<file path="config.mk">
export PLATFORM = ihp-sg13g2
export DESIGN_NAME = mem_arbiter
export DESIGN_NICKNAME = d
export VERILOG_FILES = /design/src/rtl/cpu_consts_pkg.sv /design/src/rtl/mem_arbiter_pick.sv /design/src/rtl/mem_arbiter.sv
export SDC_FILE = /design/constraint.sdc
export NUM_CORES = 1
export LEC_CHECK = 0
export BUFFER_PORTS_ARGS = -buffer_cell sg13g2_buf_1
export CAP_MARGIN = 20
export CORE_MARGIN = 20
export CORE_UTILIZATION = 30
export CTS_CLUSTER_SIZE = 5
export DETAILED_ROUTE_END_ITERATION = 16
export PLACE_DENSITY = 0.63
export RECOVER_POWER = 100
export SLEW_MARGIN = 40
export SYNTH_ARGS = -nofsm -noshare
export SYNTH_HDL_FRONTEND = slang
export SYNTH_SLANG_ARGS = --single-unit
</file>
<file path="constraint.sdc">
create_clock -name clk -period 1.1 [get_ports clk]
set_input_delay 0.11 -clock clk [delete_from_list [all_inputs] [get_ports clk]]
set_output_delay 0.11 -clock clk [all_outputs]
set_load 0.02 [all_outputs]
</file>
<file path="src/rtl/cpu_consts_pkg.sv">
// Shared types and constants for the data-memory arbiter.
//   mem_arb_state_t : arbiter FSM states
//   mem_owner_t     : which requester owns the outstanding transaction
//   GNT_IF / GNT_DM : bit positions in the grant vector from mem_arb_pick
package cpu_consts;

    typedef enum logic [1:0] {
        ARB_IDLE  = 2'd0,
        ARB_ISSUE = 2'd1,
        ARB_WAIT  = 2'd2
    } mem_arb_state_t;

    typedef enum logic {
        OWNER_IF = 1'b0,
        OWNER_DM = 1'b1
    } mem_owner_t;

    localparam int GNT_IF = 0;
    localparam int GNT_DM = 1;

    function automatic mem_owner_t owner_of(input logic dm_win);
        return dm_win ? OWNER_DM : OWNER_IF;
    endfunction

endpackage

</file>
<file path="src/rtl/mem_arbiter_pick.sv">
// Combinational winner selection for the data-memory arbiter.
// Build option: MEM_ARB_RR_EN selects round-robin on ties (the requester
// that did not win last time); otherwise DM always beats IF.
// Ports:
//   if_req, dm_req : raw request lines
//   last_owner     : owner of the most recent grant
//   grant          : one-hot (or zero) grant vector, bits GNT_IF / GNT_DM
module mem_arb_pick
    import cpu_consts::*;
(
    input  logic       if_req,
    input  logic       dm_req,
    input  mem_owner_t last_owner,
    output logic [1:0] grant
);

`ifdef MEM_ARB_RR_EN
    always_comb begin
        grant = '0;
        if (if_req && dm_req) begin
            if (last_owner == OWNER_DM) begin
                grant[GNT_IF] = 1'b1;
            end else begin
                grant[GNT_DM] = 1'b1;
            end
        end else begin
            grant[GNT_IF] = if_req;
            grant[GNT_DM] = dm_req;
        end
    end
`else
    // Fixed priority: the memory stage holds the older instruction.
    logic unused_last_owner;
    assign unused_last_owner = last_owner;

    always_comb begin
        grant = '0;
        if (dm_req) begin
            grant[GNT_DM] = 1'b1;
        end else if (if_req) begin
            grant[GNT_IF] = 1'b1;
        end
    end
`endif

endmodule

</file>
<file path="src/rtl/mem_arbiter.sv">
// Shares one data-memory port between instruction fetch (IF) and the
// load/store unit (DM). One transaction outstanding at a time: grant in
// IDLE, one-cycle registered mem_req_o, wait for mem_rvalid_i, then pulse
// the owner's rvalid one cycle later.
// Build option: MEM_ARB_RR_EN (round-robin tie break, see mem_arb_pick).
// Ports:
//   clk, reset            : clock, synchronous active-high reset
//   if_req_i/if_addr_i    : fetch request; if_gnt_o comb grant pulse
//   if_rvalid_o/if_rdata_o: fetch data return
//   dm_req_i/dm_addr_i/dm_wr_i/dm_wr_data_i/dm_wr_strb_i : load/store request
//   dm_gnt_o, dm_rvalid_o/dm_rdata_o : grant, load data or store ack (data 0)
//   mem_req_o/mem_addr_o/mem_wr_o/mem_wr_data_o/mem_wr_strb_o : memory request
//   mem_rvalid_i/mem_rdata_i : memory response
//   spurious_rsp_o        : sticky, response seen while IDLE
module mem_arbiter
    import cpu_consts::*;
#(
    parameter int ADDR_W = 64,
    parameter int DATA_W = 64,
    parameter int STRB_W = DATA_W / 8
) (
    input  logic              clk,
    input  logic              reset,
    input  logic              if_req_i,
    input  logic [ADDR_W-1:0] if_addr_i,
    output logic              if_gnt_o,
    output logic              if_rvalid_o,
    output logic [DATA_W-1:0] if_rdata_o,
    input  logic              dm_req_i,
    input  logic [ADDR_W-1:0] dm_addr_i,
    input  logic              dm_wr_i,
    input  logic [DATA_W-1:0] dm_wr_data_i,
    input  logic [STRB_W-1:0] dm_wr_strb_i,
    output logic              dm_gnt_o,
    output logic              dm_rvalid_o,
    output logic [DATA_W-1:0] dm_rdata_o,
    output logic              mem_req_o,
    output logic [ADDR_W-1:0] mem_addr_o,
    output logic              mem_wr_o,
    output logic [DATA_W-1:0] mem_wr_data_o,
    output logic [STRB_W-1:0] mem_wr_strb_o,
    input  logic              mem_rvalid_i,
    input  logic [DATA_W-1:0] mem_rdata_i,
    output logic              spurious_rsp_o
);

    mem_arb_state_t state, state_nxt;
    mem_owner_t     owner, last_owner, grant_owner;
    logic [1:0]     pick_grant;
    logic           grant_any;
    logic           take_rsp;

    mem_arb_pick u_pick (
        .if_req     (if_req_i),
        .dm_req     (dm_req_i),
        .last_owner (last_owner),
        .grant      (pick_grant)
    );

    always_comb begin
        state_nxt = state;
        if_gnt_o  = 1'b0;
        dm_gnt_o  = 1'b0;
        take_rsp  = 1'b0;
        case (state)
            ARB_IDLE: begin
                // Grants are suppressed while reset is held so nothing is
                // handed out that the reset would immediately discard.
                if (!reset) begin
                    if_gnt_o = pick_grant[GNT_IF];
                    dm_gnt_o = pick_grant[GNT_DM];
                    if (|pick_grant) begin
                        state_nxt = ARB_ISSUE;
                    end
                end
            end
            ARB_ISSUE: begin
                // Zero-latency memory may answer in the issue cycle.
                if (mem_rvalid_i) begin
                    take_rsp  = 1'b1;
                    state_nxt = ARB_IDLE;
                end else begin
                    state_nxt = ARB_WAIT;
                end
            end
            ARB_WAIT: begin
                if (mem_rvalid_i) begin
                    take_rsp  = 1'b1;
                    state_nxt = ARB_IDLE;
                end
            end
            default: state_nxt = ARB_IDLE;
        endcase
    end

    assign grant_any   = if_gnt_o | dm_gnt_o;
    assign grant_owner = owner_of(dm_gnt_o);

    always_ff @(posedge clk) begin
        if (reset) begin
            state          <= ARB_IDLE;
            owner          <= OWNER_IF;
            last_owner     <= OWNER_IF;
            mem_req_o      <= 1'b0;
            mem_addr_o     <= '0;
            mem_wr_o       <= 1'b0;
            mem_wr_data_o  <= '0;
            mem_wr_strb_o  <= '0;
            if_rvalid_o    <= 1'b0;
            if_rdata_o     <= '0;
            dm_rvalid_o    <= 1'b0;
            dm_rdata_o     <= '0;
            spurious_rsp_o <= 1'b0;
        end else begin
            state     <= state_nxt;
            mem_req_o <= grant_any;

            if (grant_any) begin
                owner      <= grant_owner;
                last_owner <= grant_owner;
                if (dm_gnt_o) begin
                    mem_addr_o    <= dm_addr_i;
                    mem_wr_o      <= dm_wr_i;
                    mem_wr_data_o <= dm_wr_data_i;
                    mem_wr_strb_o <= dm_wr_strb_i;
                end else begin
                    mem_addr_o    <= if_addr_i;
                    mem_wr_o      <= 1'b0;
                    mem_wr_data_o <= '0;
                    mem_wr_strb_o <= '0;
                end
            end

            if_rvalid_o <= take_rsp && (owner == OWNER_IF);
            dm_rvalid_o <= take_rsp && (owner == OWNER_DM);
            if_rdata_o  <= (take_rsp && owner == OWNER_IF) ? mem_rdata_i : '0;
            // Store acknowledge carries no data.
            dm_rdata_o  <= (take_rsp && owner == OWNER_DM && !mem_wr_o) ? mem_rdata_i : '0;

            if (mem_rvalid_i && state == ARB_IDLE) begin
                spurious_rsp_o <= 1'b1;
            end
        end
    end

endmodule

</file>
==> results.md, run 1 <==
- The flow ran to the end, and the final reports show no timing, DRC or antenna violations.
- The part of the power in combinational logic is around a tenth.
- The horizontal die dimension is between 300 and 400 µm.
- The count of distinct cell types in the synthesized netlist is 23.
- The count of standard-cell rows is 68.
- Summing the sequential cell areas from Yosys gives 65.34% of the chip area.
- The violation count after the first detailed-routing iteration is 619.
- The pre-CTS worst setup slack is -0.2364 ns.
- Across the run, the number of max-cap violations was 0.
- The region available for standard cell placement spans 0.06687 mm².
- The share of total power in the clock network is 40.0%.
- The DRC violation count after routing is 0.
- The fraction of final layout cells with drive strength greater than 1 is 10.64%.
- After the flow finishes, the layout carries non-filler instances totaling 2200.
- Counting flops and latches in the post-synthesis netlist gives 272.
- In this run the power spent charging and discharging nets is 5.188 mW.
- The fraction of synthesized cell area taken by the top area cell type is between 60% and 70%.
- For the pin with the worst max-slew slack, the measured transition is 0.2407 ns.
- The clock passes through at most 3 buffers.
- Clock latency on the worst-skew pair, taken at its later pin, is 0.34 ns.
- The clock edge transition at the registers on the reported setup and hold paths is 0.02 ns.
- Once placement completed, the tool counted placed cells totaling 1950.
- The Metal3 usage in global routing is between 10 and 15%.
- Registers are responsible for 49.7% of the overall power.
- The worst-case IR drop observed on VDD is 14.23 mV.
- The die is 300.7 µm tall.
- Setup repair after global routing could not meet its margin everywhere.
- The number of H-tree branching levels is 3.
- The final antenna-violating net count is 0.
- The mapped cell area is 0.02039 mm².
- The antenna diode count is 0.
- The category of the worst setup path capture point is a primary output.
- For this configuration, the core starts out at a cell density of 30.50%.
- The clock drives ~270 sinks.
- The internal portion of the total power is 23.44 mW.
- The achievable frequency is 919.1 MHz.
- TritonCTS built the clock tree.
- The final critical path takes up 98.91% of the cycle.
- Final hold analysis gives a worst-case slack of 0.005589 ns.
- Dividing the detail-routed wire length by the instance count gives 29.77 µm.
- The max-fanout violation count was 0.
- The HPWL after detailed placement is 49.52 mm.
- By area the synthesized netlist is led by dfrbpq_1, o21ai_1, nor3_1.
- The maximum net fanout on the critical path is 5.
- The remaining global-route overflow is 0.
- In this run switching power makes up 18.12% of total power.
- The placer's final routability congestion estimate is 0.6103.
- The final number of hold-violating endpoints is 0.
- The global-route total usage across every layer is under 10%.
- The cell count after synthesis is 1057.
- The biggest area contributor in the post-synthesis netlist is dfrbpq_1.
- Wires add up to 65.49 mm.
- The power consumption is 28.63 mW.
- Entering global routing, the biggest net connects 9 pins.
- For the final database, setup skew stands at 0.01817 ns.
- The count of synthesis-stage warnings from yosys is 1.
- The number of global-route vias before repair is 11440.
- CTS placed an instance of buf_8 at the clock tree root.
- The wire length of the first global-routing pass is 92.16 mm.
- The final route contains approximately 11000 vias.
- Data on the critical path arrives at its endpoint at roughly 0.98 ns.
- The smallest setup slack after layout is roughly 0.012 ns.
- The first TritonRoute pass finished after 4 iterations.
- The required time reported for the critical path endpoint is slightly below 1 ns.
- The area enclosed by the die boundary is 0.09044 mm².
- For this run, the post-layout net count is 2470.
- The routed design could run at a clock period as short as 1.088 ns.
- The reported leakage power is 2359 nW.
- The worst pin sits at a relative slew slack of 90.40%.
- The critical path in this run is classified as flop to primary output.
- The areal power density over the cells is roughly 840 mW/mm².
- Pin placement for this block handled 541 I/O pins.
- The count of port buffers added during placement is 540.
- Tap insertion was completed with 0 tapcells.
- In this run the worst hold path is classified as input pin to flop.
- The number of slew-limit violations in the final report is 0.
- The startpoint type of the worst setup path is a flop.
- The post-synthesis area per instance is slightly below 20 µm².
- The busiest metal layer after global routing is Metal2.
- The Metal4 track utilization from global routing is 0.3707%.
- For this run, global-route usage on Metal2 was measured as 22.21%.
- Buffers inserted during clock tree synthesis total 64.
- The number of antenna violations at the first check in global routing is 0.
- Setup violations remaining at the end of the flow were counted as 0.
- From synthesis to final layout, the design area changed by 66.89%.
- After detailed routing, the number of vias per cell comes to 5.083.
state kept, by name, summed over array words and instances (netlist names):
name	cells
spurious_rsp_o	1
mem_wr_data_o	64
state	2
mem_addr_o	64
mem_wr_strb_o	8
if_rdata_o	64
dm_rvalid_o	1
if_rvalid_o	1
mem_req_o	1
dm_rdata_o	64
mem_wr_o	1
owner	1
logic make-up after synthesis:
kind of cell    Yosys count  share of synthesized area (%)
xor+xnor                  1                        0.07117
flops                   272                          65.34
compound gates          204                          9.119
other cells               1                        0.03559
buf+inv                 170                          7.144
simple gates            409                          18.29
stage by stage:
step / utilization (%) / TNS, ns / cell area, µm²
floorplan: - / 0 / 22360
global placement: 40.79 / 0 / 27280
detailed placement: 40.85 / -5.509 / 27320
CTS: 49.43 / -0.2259 / 33050
global route: 50.90 / -2.188 / 34040
finish: 50.90 / 0 / 34040
power groups by stage:
stage          clock [mW]  sequential [mW]  combinational (mW)
2_1_floorplan           0             14.5               0.891
3_3_place_gp            0             14.3                2.22
3_5_place_dp            0             14.3                2.24
4_1_cts              11.6             14.2                2.69
5_1_grt              12.0             14.3                3.19
6_report             11.5             14.2                2.95
layout make-up:
| type | instances | area (µm²) |
|---|---|---|
| fill | 3619 | 32840 |
| inverter | 79 | 431.8 |
| multi-input combinational | 614 | 5868 |
| sequential | 272 | 13330 |
| timing repair buffer | 897 | 9658 |
| tie | 272 | 1974 |
| clock buffer | 66 | 2776 |
per-layer routing:
metal   share of wire (%)  wire (µm)
Metal5              0.086         56
Metal4                3.5       2307
Metal3                 45      29200
Metal2                 52      33930
worst max-delay path, stage by stage (launching register included):
cell	delay [ns]
dfrbpq_2	0.20
or2_2	0.17
buf_8	0.09
nor3_2	0.06
buf_2	0.13
worst paths after layout:
path,slack [ns],end,cells after the start,start
min reg2reg,0.28,spurious_rsp_o$_SDFFE_PP0P_,2,spurious_rsp_o$_SDFFE_PP0P_
max reg2reg,0.02,dm_rdata_o[9]$_SDFF_PP0_,8,state[0]$_SDFFE_PP0P_
min,0.006,mem_wr_o$_SDFFE_PP0P_,3,dm_wr_i
max,0.01,if_gnt_o,4,state[1]$_SDFFE_PP0P_
repair_timing:
| action | 4_1_cts | 5_1_grt |
|---|---|---|
| endpoints found under the setup margin | 30 | 198 |
| pin swaps | 5 | 26 |
| setup buffers | 9 | 8 |
| hold buffers | 161 | 9 |
| resized for setup | 43 | 98 |
| gates cloned | 0 | 0 |
| endpoints found under the hold margin | 226 | 9 |
Yosys cell counts:
cell type and n:
nor2_2 1, xnor2_1 1, and2_1 125, nor3_1 129
or2_1 3, dfrbpq_1 272, buf_2 37, buf_4 12
buf_8 13, and3_1 3, o21ai_1 137, a21o_1 1
nor2_1 4, inv_1 79, nand2_1 2, tiehi 1
nand2b_1 65, a21oi_1 65, nor4_1 3, buf_1 29
a221oi_1 1, nand3_1 73, nor4_2 1
cells in the final DEF (no fill, tap or decap):
| master | instances |
|---|---|
| a21o_2 | 1 |
| a21oi_1 | 64 |
| a21oi_2 | 1 |
| a221oi_1 | 1 |
| and2_1 | 125 |
| and3_1 | 3 |
| buf_1 | 602 |
| buf_16 | 69 |
| buf_2 | 37 |
| buf_4 | 20 |
| buf_8 | 65 |
| dfrbpq_1 | 270 |
| dfrbpq_2 | 2 |
| dlygate4sd3_1 | 170 |
| inv_1 | 78 |
| inv_2 | 1 |
| nand2_1 | 1 |
| nand2_2 | 1 |
| nand2b_1 | 65 |
| nand3_1 | 73 |
| nor2_1 | 3 |
| nor2_2 | 2 |
| nor3_1 | 98 |
| nor3_2 | 31 |
| nor4_1 | 1 |
| nor4_2 | 3 |
| o21ai_1 | 137 |
| or2_1 | 2 |
| or2_2 | 1 |
| tiehi | 272 |
| xnor2_1 | 1 |
Power figures use the tool's default switching activity.
==> run 2: changes to the inputs <==
--- a/config.mk
+++ b/config.mk
@@ -11,9 +11,10 @@
 export CORE_UTILIZATION = 30
 export CTS_CLUSTER_SIZE = 5
 export DETAILED_ROUTE_END_ITERATION = 16
-export PLACE_DENSITY = 0.63
+export PLACE_DENSITY = 0.62
 export RECOVER_POWER = 100
 export SLEW_MARGIN = 40
 export SYNTH_ARGS = -nofsm -noshare
 export SYNTH_HDL_FRONTEND = slang
+export SYNTH_HIERARCHICAL = 1
 export SYNTH_SLANG_ARGS = --single-unit
==> results.md, run 2 <==
- The run finished, with violations left.
- The final reports fail on setup timing.
- The placer's final routability congestion estimate is 0.6170 (+1.1%).
- The number of clock buffers inserted by TritonCTS is 64 (unchanged).
- The start-to-end type of the worst setup path is flop to primary output.
- The violation count after the first detailed-routing iteration was 592 (-4.4%).
- The detail-routed via count per cell is 5.203 (+2.4%).
- The register cell area after layout came to 0.01333 mm² (unchanged).
- The largest area contributor in the netlist is dfrbpq_1.
- The count of nets after finishing is 2599 (+5.2%).
- The detailed placer's ending HPWL is 51.41 mm (+3.8%).
- The final count of negative-setup-slack endpoints is 55 (+55).
- The number of antenna violations at the first check in global routing is 0 (unchanged).
- The placed cell count is 1981 (+1.6%).
- The count of clock tree sinks is 272 (unchanged).
- The worst voltage drop across the vdd grid was 17.82 mV (+25%).
- The path type of the worst min-delay path is input pin to flop.
- The effective utilization at floorplan is 30.65% (+0.15 points).
- The clock edge transition at the registers on the reported setup and hold paths is 0.02 ns (about the same).
- The final number of hold-violating endpoints is 0 (unchanged).
- The final wirelength is 70.67 mm (+7.9%).
- The area of the multi-input gates was 0.005726 mm² (-2.4%).
- The die outline height is 302.3 µm (+0.54%).
- The share of total power consumed by net switching is 17.93% (-0.19 points).
- The well tap count came to 0 (unchanged).
- The final standard cell count with taps included and fillers excluded is 2329 (+5.9%).
- The arrival time reported for the critical path endpoint was 1.03 ns (+0.05 ns).
- The worst hold path depth is 3 (unchanged).
- The reported leakage power is 2323 nW (-1.5%).
- The number of iterations in the first detailed-routing pass is 5 (+1).
- The sequential share of the synthesized area came to 64.53% (-0.80 points).
- The count of standard-cell rows is 68 (unchanged).
- The count of distinct cell types in the synthesized netlist is 24 (+4.3%).
- The CTS tree is built.
- The number of H-tree branching levels is 3 (unchanged).
- The worst clock skew is 0.01577 ns (-0.002399 ns).
- The final-layout setup total negative slack came to -0.5635 ns (-0.5635 ns).
- The via count is 12120 (+8.4%).
- The max-fanout violation count is 0 (unchanged).
- The net switching power figure is 5.134 mW (-1.1%).
- The number of slew-limit violations in the final report is 0 (unchanged).
- The max-cap check violation count is 0 (unchanged).
- The area enclosed by the die boundary came to 0.09141 mm² (+1.1%).
- The share of total power in the clock network was 40.2% (+0.2 points).
- The fraction of the core area covered by cells at the end of the flow is 52.91% (+2.0 points).
- Leaving out fill and tap cells, the most frequent cell in the layout is buf_1.
- The normalized max-slew margin is 92.19% (+1.8 points).
- The category of the worst setup path capture point is a primary output.
- The pin count of the biggest net entering global routing is 9 (unchanged).
- The antenna diode count came to 0 (unchanged).
- The maximum net fanout on the critical path is 4 (-1).
- The remaining global-route overflow is 0 (unchanged).
- The pin slew with the least headroom to its limit is 0.1959 ns (-0.04472 ns).
- The final clock period utilization by the worst path came to 104.0% (+5.1 points).
- The per-cell routed wire length is 30.34 µm (+1.9%).
- The clock root buffer is buf_8.
- Ranked by instance count, the synthesized netlist is headed by dfrbpq_1, nand3_1, o21ai_1, and2_1, inv_1.
- The placeable core area is 0.06737 mm² (+0.74%).
- The final critical delay including setup and external delays came to 1.144 ns (+0.05597 ns).
- The post-synthesis area per instance is 19.41 µm² (+0.58%).
- The clock latency on the worst-skew pair was 0.34 ns (about the same).
- The count of synthesis-stage warnings from yosys is 4 (+3).
- The smallest setup slack after layout is -0.04397 ns (-0.05597 ns).
- The cell count after synthesis is 1064 (+0.66%).
- The library cells used most frequently in the layout, excluding fill and tap cells, are buf_1, tiehi, dfrbpq_1, dlygate4sd3_1, nand3_1.
- From synthesis to final layout, the design area changed by 72.61%.
- The I/O pin total came to 541 (unchanged).
- The horizontal die dimension was 302.3 µm (+0.54%).
- The achievable frequency is 874.1 MHz (-4.9%).
- STA classifies the critical path startpoint as a flop.
- The required time reported for the critical path endpoint was 0.99 ns (about the same).
- The most instantiated flip-flop cell in the synthesis netlist is dfrbpq_1.
- The sequential share of power is 49.4% (-0.3 points).
- The depth of the most critical reg-to-reg path is 8 (unchanged).
- The global-route total usage across every layer is 9.823% (+0.76 points).
- The count of port buffers added during placement is 540 (unchanged).
- The mapped cell area came to 0.02065 mm² (+1.2%).
- The total internal power is 23.49 mW (+0.23%).
- By area the synthesized netlist is led by dfrbpq_1, nand3_1, o21ai_1.
- The final-layout fill cell count was 3516 (-2.8%).
- The maximum buffer depth of the clock tree came to 3 (unchanged).
- The fraction of synthesized cell area taken by the top area cell type is 64.53% (-0.80 points).
- The areal power density over the cells is 803.2 mW/mm² (-4.5%).
- Setup repair after global routing could not meet its margin everywhere.
- The final antenna-violating net count is 0 (unchanged).
- The count of state elements after synthesis is 272 (unchanged).
- The wire length of the first global-routing pass is 101.0 mm (+9.6%).
- The part of the power in combinational logic is 10.4% (about the same).
- The fraction of final layout cells with drive strength greater than 1 is 8.888% (-1.7 points).
- Among all cell types in the netlist, the one instantiated most often is dfrbpq_1.
- The DRC violation count after routing came to 0 (unchanged).
- The number of global-route vias before repair came to 12530 (+9.6%).
-- run 2: changes by cell type in the layout (fill, tap and decap cells not counted), sizes merged, moves of 3 or more --
cell         previous run  this run
buf                   793       829
dlygate4sd3           170       265
nand4                   0        64
nand2b                 65         1
nand3                  73       201
nor2b                   0        67
nor2                    5         1
a21oi                  65         0
nor3                  129         2
o21ai                 137       140
-- run 2: layout make-up --
type	count	share of cell area, %
inverters	79	1.217
clock buffers	66	7.789
multi-input cells	612	16.07
repair buffers	1028	31.99
flip-flops and latches	272	37.40
tie cells	272	5.539
-- run 2: through the flow --
stage          setup slack, ns  hold slack, ns  total power [mW]  area, µm²
2_1_floorplan           0.1683          0.1687             15.29      22610
3_3_place_gp          -0.03211          0.2688             16.33      27850
3_5_place_dp           -0.2064          0.2683             16.36      27880
4_1_cts                -0.1194         0.03849             28.50      35160
5_1_grt                -0.1276         0.04325             29.39      35640
6_report              -0.04397         0.04705             28.63      35640
-- run 2: cell families (layout without fill, tap and decap cells) --
kind of cell | Yosys count | count (layout) | share of synthesized area, %
other cells | 1 | 272 | 0.03515
xor+xnor | 1 | 1 | 0.07030
simple gates | 471 | 471 | 21.44
buf+inv | 179 | 1173 | 7.768
flops | 272 | 272 | 64.53
compound gates | 140 | 140 | 6.151
-- run 2: layer usage --
layer	up-vias	track usage, %	wire length (µm)
Metal1	6074	-	-
Metal2	5616	23.47	35040
Metal3	428	15.92	32220
Metal4	0	0.6855	3407
Metal5	-	0	0
-- run 2: what timing repair did --
item / 4_1_cts / 5_1_grt
pin swaps: 5 / 26
setup buffers: 10 / 10
setup endpoints to repair: 24 / 253
gates resized for setup: 21 / 66
hold endpoints to repair: 265 / 0
hold buffers: 265 / 0
-- run 2: worst max-delay path, stage by stage (launching register included) --
cell,delay (ns)
dfrbpq_2,0.18
nor3_2,0.12
buf_8,0.12
buf_16,0.07
and2_1,0.11
buf_8,0.09
-- run 2: power by group through the flow --
stage / Sequential, mW / Combinational [mW] / Clock (mW)
after CTS: 14.1 / 2.77 / 11.6
final: 14.1 / 2.98 / 11.5
after global routing: 14.2 / 3.21 / 12.0
after global placement: 14.2 / 2.11 / 0
after detailed placement: 14.2 / 2.12 / 0
after floorplan: 14.4 / 0.848 / 0
-- run 2: final timing paths --
kind,to,slack [ns],from
max,if_gnt_o,-0.04,state[1]$_SDFFE_PP0P_
min,mem_wr_o$_SDFFE_PP0P_,0.05,dm_wr_i
max reg2reg,mem_wr_data_o[17]$_SDFFE_PP0P_,-0.04,state[1]$_SDFFE_PP0P_
min reg2reg,mem_wr_data_o[40]$_SDFFE_PP0P_,0.29,mem_wr_data_o[40]$_SDFFE_PP0P_
==> run 3: changes to the inputs <==
--- a/config.mk
+++ b/config.mk
@@ -5,6 +5,7 @@
 export SDC_FILE = /design/constraint.sdc
 export NUM_CORES = 1
 export LEC_CHECK = 0
+export ABC_AREA = 1
 export BUFFER_PORTS_ARGS = -buffer_cell sg13g2_buf_1
 export CAP_MARGIN = 20
 export CORE_MARGIN = 20
==> results.md, run 3 <==
- The fraction of final layout cells with drive strength greater than 1 is 8.907% (+0.019 points).
- The antenna diode count is 0 (unchanged).
- The number of slew-limit violations in the final report was 0 (unchanged).
- The fraction of synthesized cell area taken by the top area cell type came to 63.92% (-0.61 points).
- The final count of negative-setup-slack endpoints is 5 (-91%).
- The run finished, with violations left.
- The most instantiated flip-flop cell in the synthesis netlist is dfrbpq_1.
- The final wirelength was 65.18 mm (-7.8%).
- The count of distinct cell types in the synthesized netlist is 17 (-29%).
- The global-route total usage across every layer is 9.112% (-0.71 points).
- The slowest stage cell on the critical path is dfrbpq_2.
- The final antenna-violating net count was 0 (unchanged).
- The clock root buffer is buf_8.
- The areal power density over the cells is 824.2 mW/mm² (+2.6%).
- The pin count of the biggest net entering global routing came to 9 (unchanged).
- The detail-routed via count per cell was 4.963 (-4.6%).
- The placer's final routability congestion estimate was 0.6406 (+3.8%).
- The count of state elements after synthesis came to 272 (unchanged).
- The number of H-tree branching levels came to 3 (unchanged).
- The maximum buffer depth of the clock tree is 3 (unchanged).
- The cell count after synthesis came to 1204 (+13%).
- The max-cap check violation count was 0 (unchanged).
- The count of nets after finishing is 2639 (+1.5%).
- The final number of hold-violating endpoints is 0 (unchanged).
- The final-layout fill cell count is 3760 (+6.9%).
- The max-fanout violation count came to 0 (unchanged).
- The sequential share of power was 50.0% (+0.6 points).
- The remaining global-route overflow was 0 (unchanged).
- The startpoint type of the worst setup path is a flop.
- The achievable frequency is 871.4 MHz (-0.31%).
- The required time reported for the critical path endpoint is 1.30 ns (+0.31 ns).
- The die outline height is 303.6 µm (+0.42%).
- Setup repair after global routing could not meet its margin everywhere.
- The pre-CTS worst setup slack is -0.2854 ns (-0.07908 ns).
- The sequential share of the synthesized area came to 63.92% (-0.61 points).
- The clock latency on the worst-skew pair is 0.34 ns (about the same).
- Leaving out fill and tap cells, the most frequent cells in the layout are buf_1, tiehi, dfrbpq_1, nand2_1, dlygate4sd3_1.
- The via count is 11760 (-3.0%).
- The number of clock buffers inserted by TritonCTS is 64 (unchanged).
- The clock edge transition at the registers on the reported setup and hold paths came to 0.02 ns (about the same).
- The share of total power in the clock network is 40.3% (about the same).
- The share of total power consumed by net switching is 17.78% (-0.15 points).
- After synthesis, the cell types taking the most area are dfrbpq_1, nand2_1, nand3_1.
- The number of global-route vias before repair is 12240 (-2.3%).
- Walking the worst path, the cells encountered are nor2_2, nand2_2, inv_4, buf_16, buf_1, buf_8, nand2_1, a21oi_1.
- The detailed placer's ending HPWL was 49.10 mm (-4.5%).
- The net switching power figure is 5.039 mW (-1.8%).
- The maximum net fanout on the critical path was 8 (+4).
- The total internal power was 23.29 mW (-0.84%).
- The placeable core area is 0.06861 mm² (+1.8%).
- The number of iterations in the first detailed-routing pass came to 4 (-1).
- The DRC violation count after routing is 0 (unchanged).
- The worst clock skew was 0.01172 ns (-0.004047 ns).
- The CTS tree is built.
- The smallest setup slack after layout was -0.04759 ns (-0.003614 ns).
- The count of port buffers added during placement came to 540 (unchanged).
- Compared with the post-synthesis result, the final layout area differs by 64.93%.
- The post-synthesis area per instance is 17.31 µm² (-11%).
- The I/O pin total is 541 (unchanged).
- STA classifies the critical path endpoint as a flop.
- The library cell with the highest instance count after synthesis is dfrbpq_1.
- The area enclosed by the die boundary came to 0.09217 mm² (+0.83%).
- The horizontal die dimension is 303.6 µm (+0.42%).
- The worst voltage drop across the vdd grid is 18.92 mV (+6.2%).
- The final clock period utilization by the worst path is 104.3% (+0.33 points).
- The arrival time reported for the critical path endpoint is 1.35 ns (+0.32 ns).
- The reported leakage power is 2427 nW (+4.4%).
- The per-cell routed wire length is 27.51 µm (-9.3%).
- The critical path buffer and inverter count is 4 (+1).
- The final critical delay including setup and external delays is 1.148 ns (+0.003614 ns).
- The violation count after the first detailed-routing iteration was 526 (-11%).
- The effective utilization at floorplan was 30.38% (-0.27 points).
- In the synthesized netlist, the cells that appear most often are dfrbpq_1, nand2_1, nand3_1, inv_1, a21oi_1.
- The final-layout setup total negative slack is -0.09251 ns (+0.4710 ns).
- The pin slew with the least headroom to its limit is 0.1969 ns (+0.0009711 ns).
- The minimum hold slack is 0.03174 ns (-0.01532 ns).
- The critical path is of the flop to flop type.
- The count of standard-cell rows is 69 (+1.5%).
- Summed over all instances, the cell type with the most area after synthesis is dfrbpq_1.
- The most common cell after layout, fill and taps aside is buf_1.
- The path class of the tightest hold or removal check is input pin to flop.
- The well tap count was 0 (unchanged).
- The checks that failed: setup timing.
- The count of clock tree sinks came to 272 (unchanged).
- The wire length of the first global-routing pass is 95.65 mm (-5.3%).
- The maximum cell stage delay along the critical path was 0.18 ns (about the same).
- The normalized max-slew margin is 92.15% (about the same).
- The count of synthesis-stage warnings from yosys is 4 (unchanged).
- The part of the power in combinational logic came to 9.6% (-0.8 points).
- The category of cells accounting for the largest share of critical-path delay is buffers and inverters.
- The number of antenna violations at the first check in global routing is 0 (unchanged).
- The mapped cell area is 0.02085 mm² (+0.96%).
-- run 3: cell count changes after synthesis, moves of 12 or more --
cell,before,now
nand4_1,64,0
nand2b_1,1,50
buf_8,21,3
inv_1,78,120
nand2_1,1,258
nand3_1,201,164
buf_1,37,23
nor2_1,0,70
nor2b_1,66,31
o21ai_1,140,0
nor3_1,1,65
a21oi_1,0,75
buf_2,37,49
and2_1,127,0
-- run 3: kinds of logic (layout without fill, tap and decap cells) --
kind of cell / after synthesis / count (layout) / share of synthesized area (%)
flip-flops: 272 / 272 / 63.92
AO/OA/AOI/OAI: 75 / 75 / 3.264
XOR/XNOR: 1 / 1 / 0.06963
other: 1 / 272 / 0.03482
AND/OR/NAND/NOR: 642 / 642 / 25.12
buffers and inverters: 213 / 1107 / 7.590
-- run 3: power groups by stage --
stage	clock (mW)	combinational (mW)	sequential (mW)
floorplan	0	0.852	14.5
finish	11.4	2.73	14.2
global placement	0	2.17	14.3
global route	12.0	2.97	14.2
detailed placement	0	2.19	14.3
CTS	11.5	2.66	14.2
-- run 3: path summary, 6_finish.rpt --
| path | startpoint | end | slack [ns] | cells after the start |
|---|---|---|---|---|
| max | state[1]$_SDFFE_PP0P_ | mem_wr_data_o[51]$_SDFFE_PP0P_ | -0.05 | 8 |
| min | if_addr_i[40] | mem_addr_o[40]$_SDFFE_PP0P_ | 0.03 | 4 |
| max reg2reg | state[1]$_SDFFE_PP0P_ | mem_wr_data_o[51]$_SDFFE_PP0P_ | -0.05 | 8 |
| min reg2reg | spurious_rsp_o$_SDFFE_PP0P_ | spurious_rsp_o$_SDFFE_PP0P_ | 0.28 | 2 |
-- run 3: metrics by stage --
step	std cells	total power, mW	cell area [µm²]	util (%)
2_1_floorplan	1475	15.34	22810	-
5_1_grt	2369	29.14	34380	50.11
6_report	2369	28.34	34380	50.11
4_1_cts	2366	28.38	34210	49.86
3_5_place_dp	2109	16.46	28210	41.12
3_3_place_gp	2107	16.44	28200	41.10
-- run 3: repair_timing --
item / CTS / global route
cloned: 0 / 0
hold buffers: 187 / 0
setup endpoints to repair: 15 / 222
gates resized for setup: 22 / 48
setup buffers: 5 / 5
hold endpoints to repair: 250 / 0
pin swaps: 2 / 26
-- run 3: worst register-to-register path, delay by kind of cell, from the launching register on --
family / cells / stage delay (ns)
buffers and inverters: 4 / 0.43
AND/OR/NAND/NOR: 3 / 0.28
flip-flops: 1 / 0.18
AO/OA/AOI/OAI: 1 / 0.11
-- run 3: cell type report --
class	count	area, µm²	area share [%]
flip-flops and latches	272	13330	38.77
repair buffers	919	9604	27.93
multi-input cells	718	6026	17.53
clock buffers	66	2776	8.074
tie cells	272	1974	5.742
inverters	122	673.1	1.958
-- run 3: per-layer routing --
layer,routed length [µm],vias to the layer above,global-route usage (%)
Metal4,2341,0,0.4384
Metal5,0,-,0
Metal1,-,6077,-
Metal3,28340,304,14.23
Metal2,34500,5376,22.67
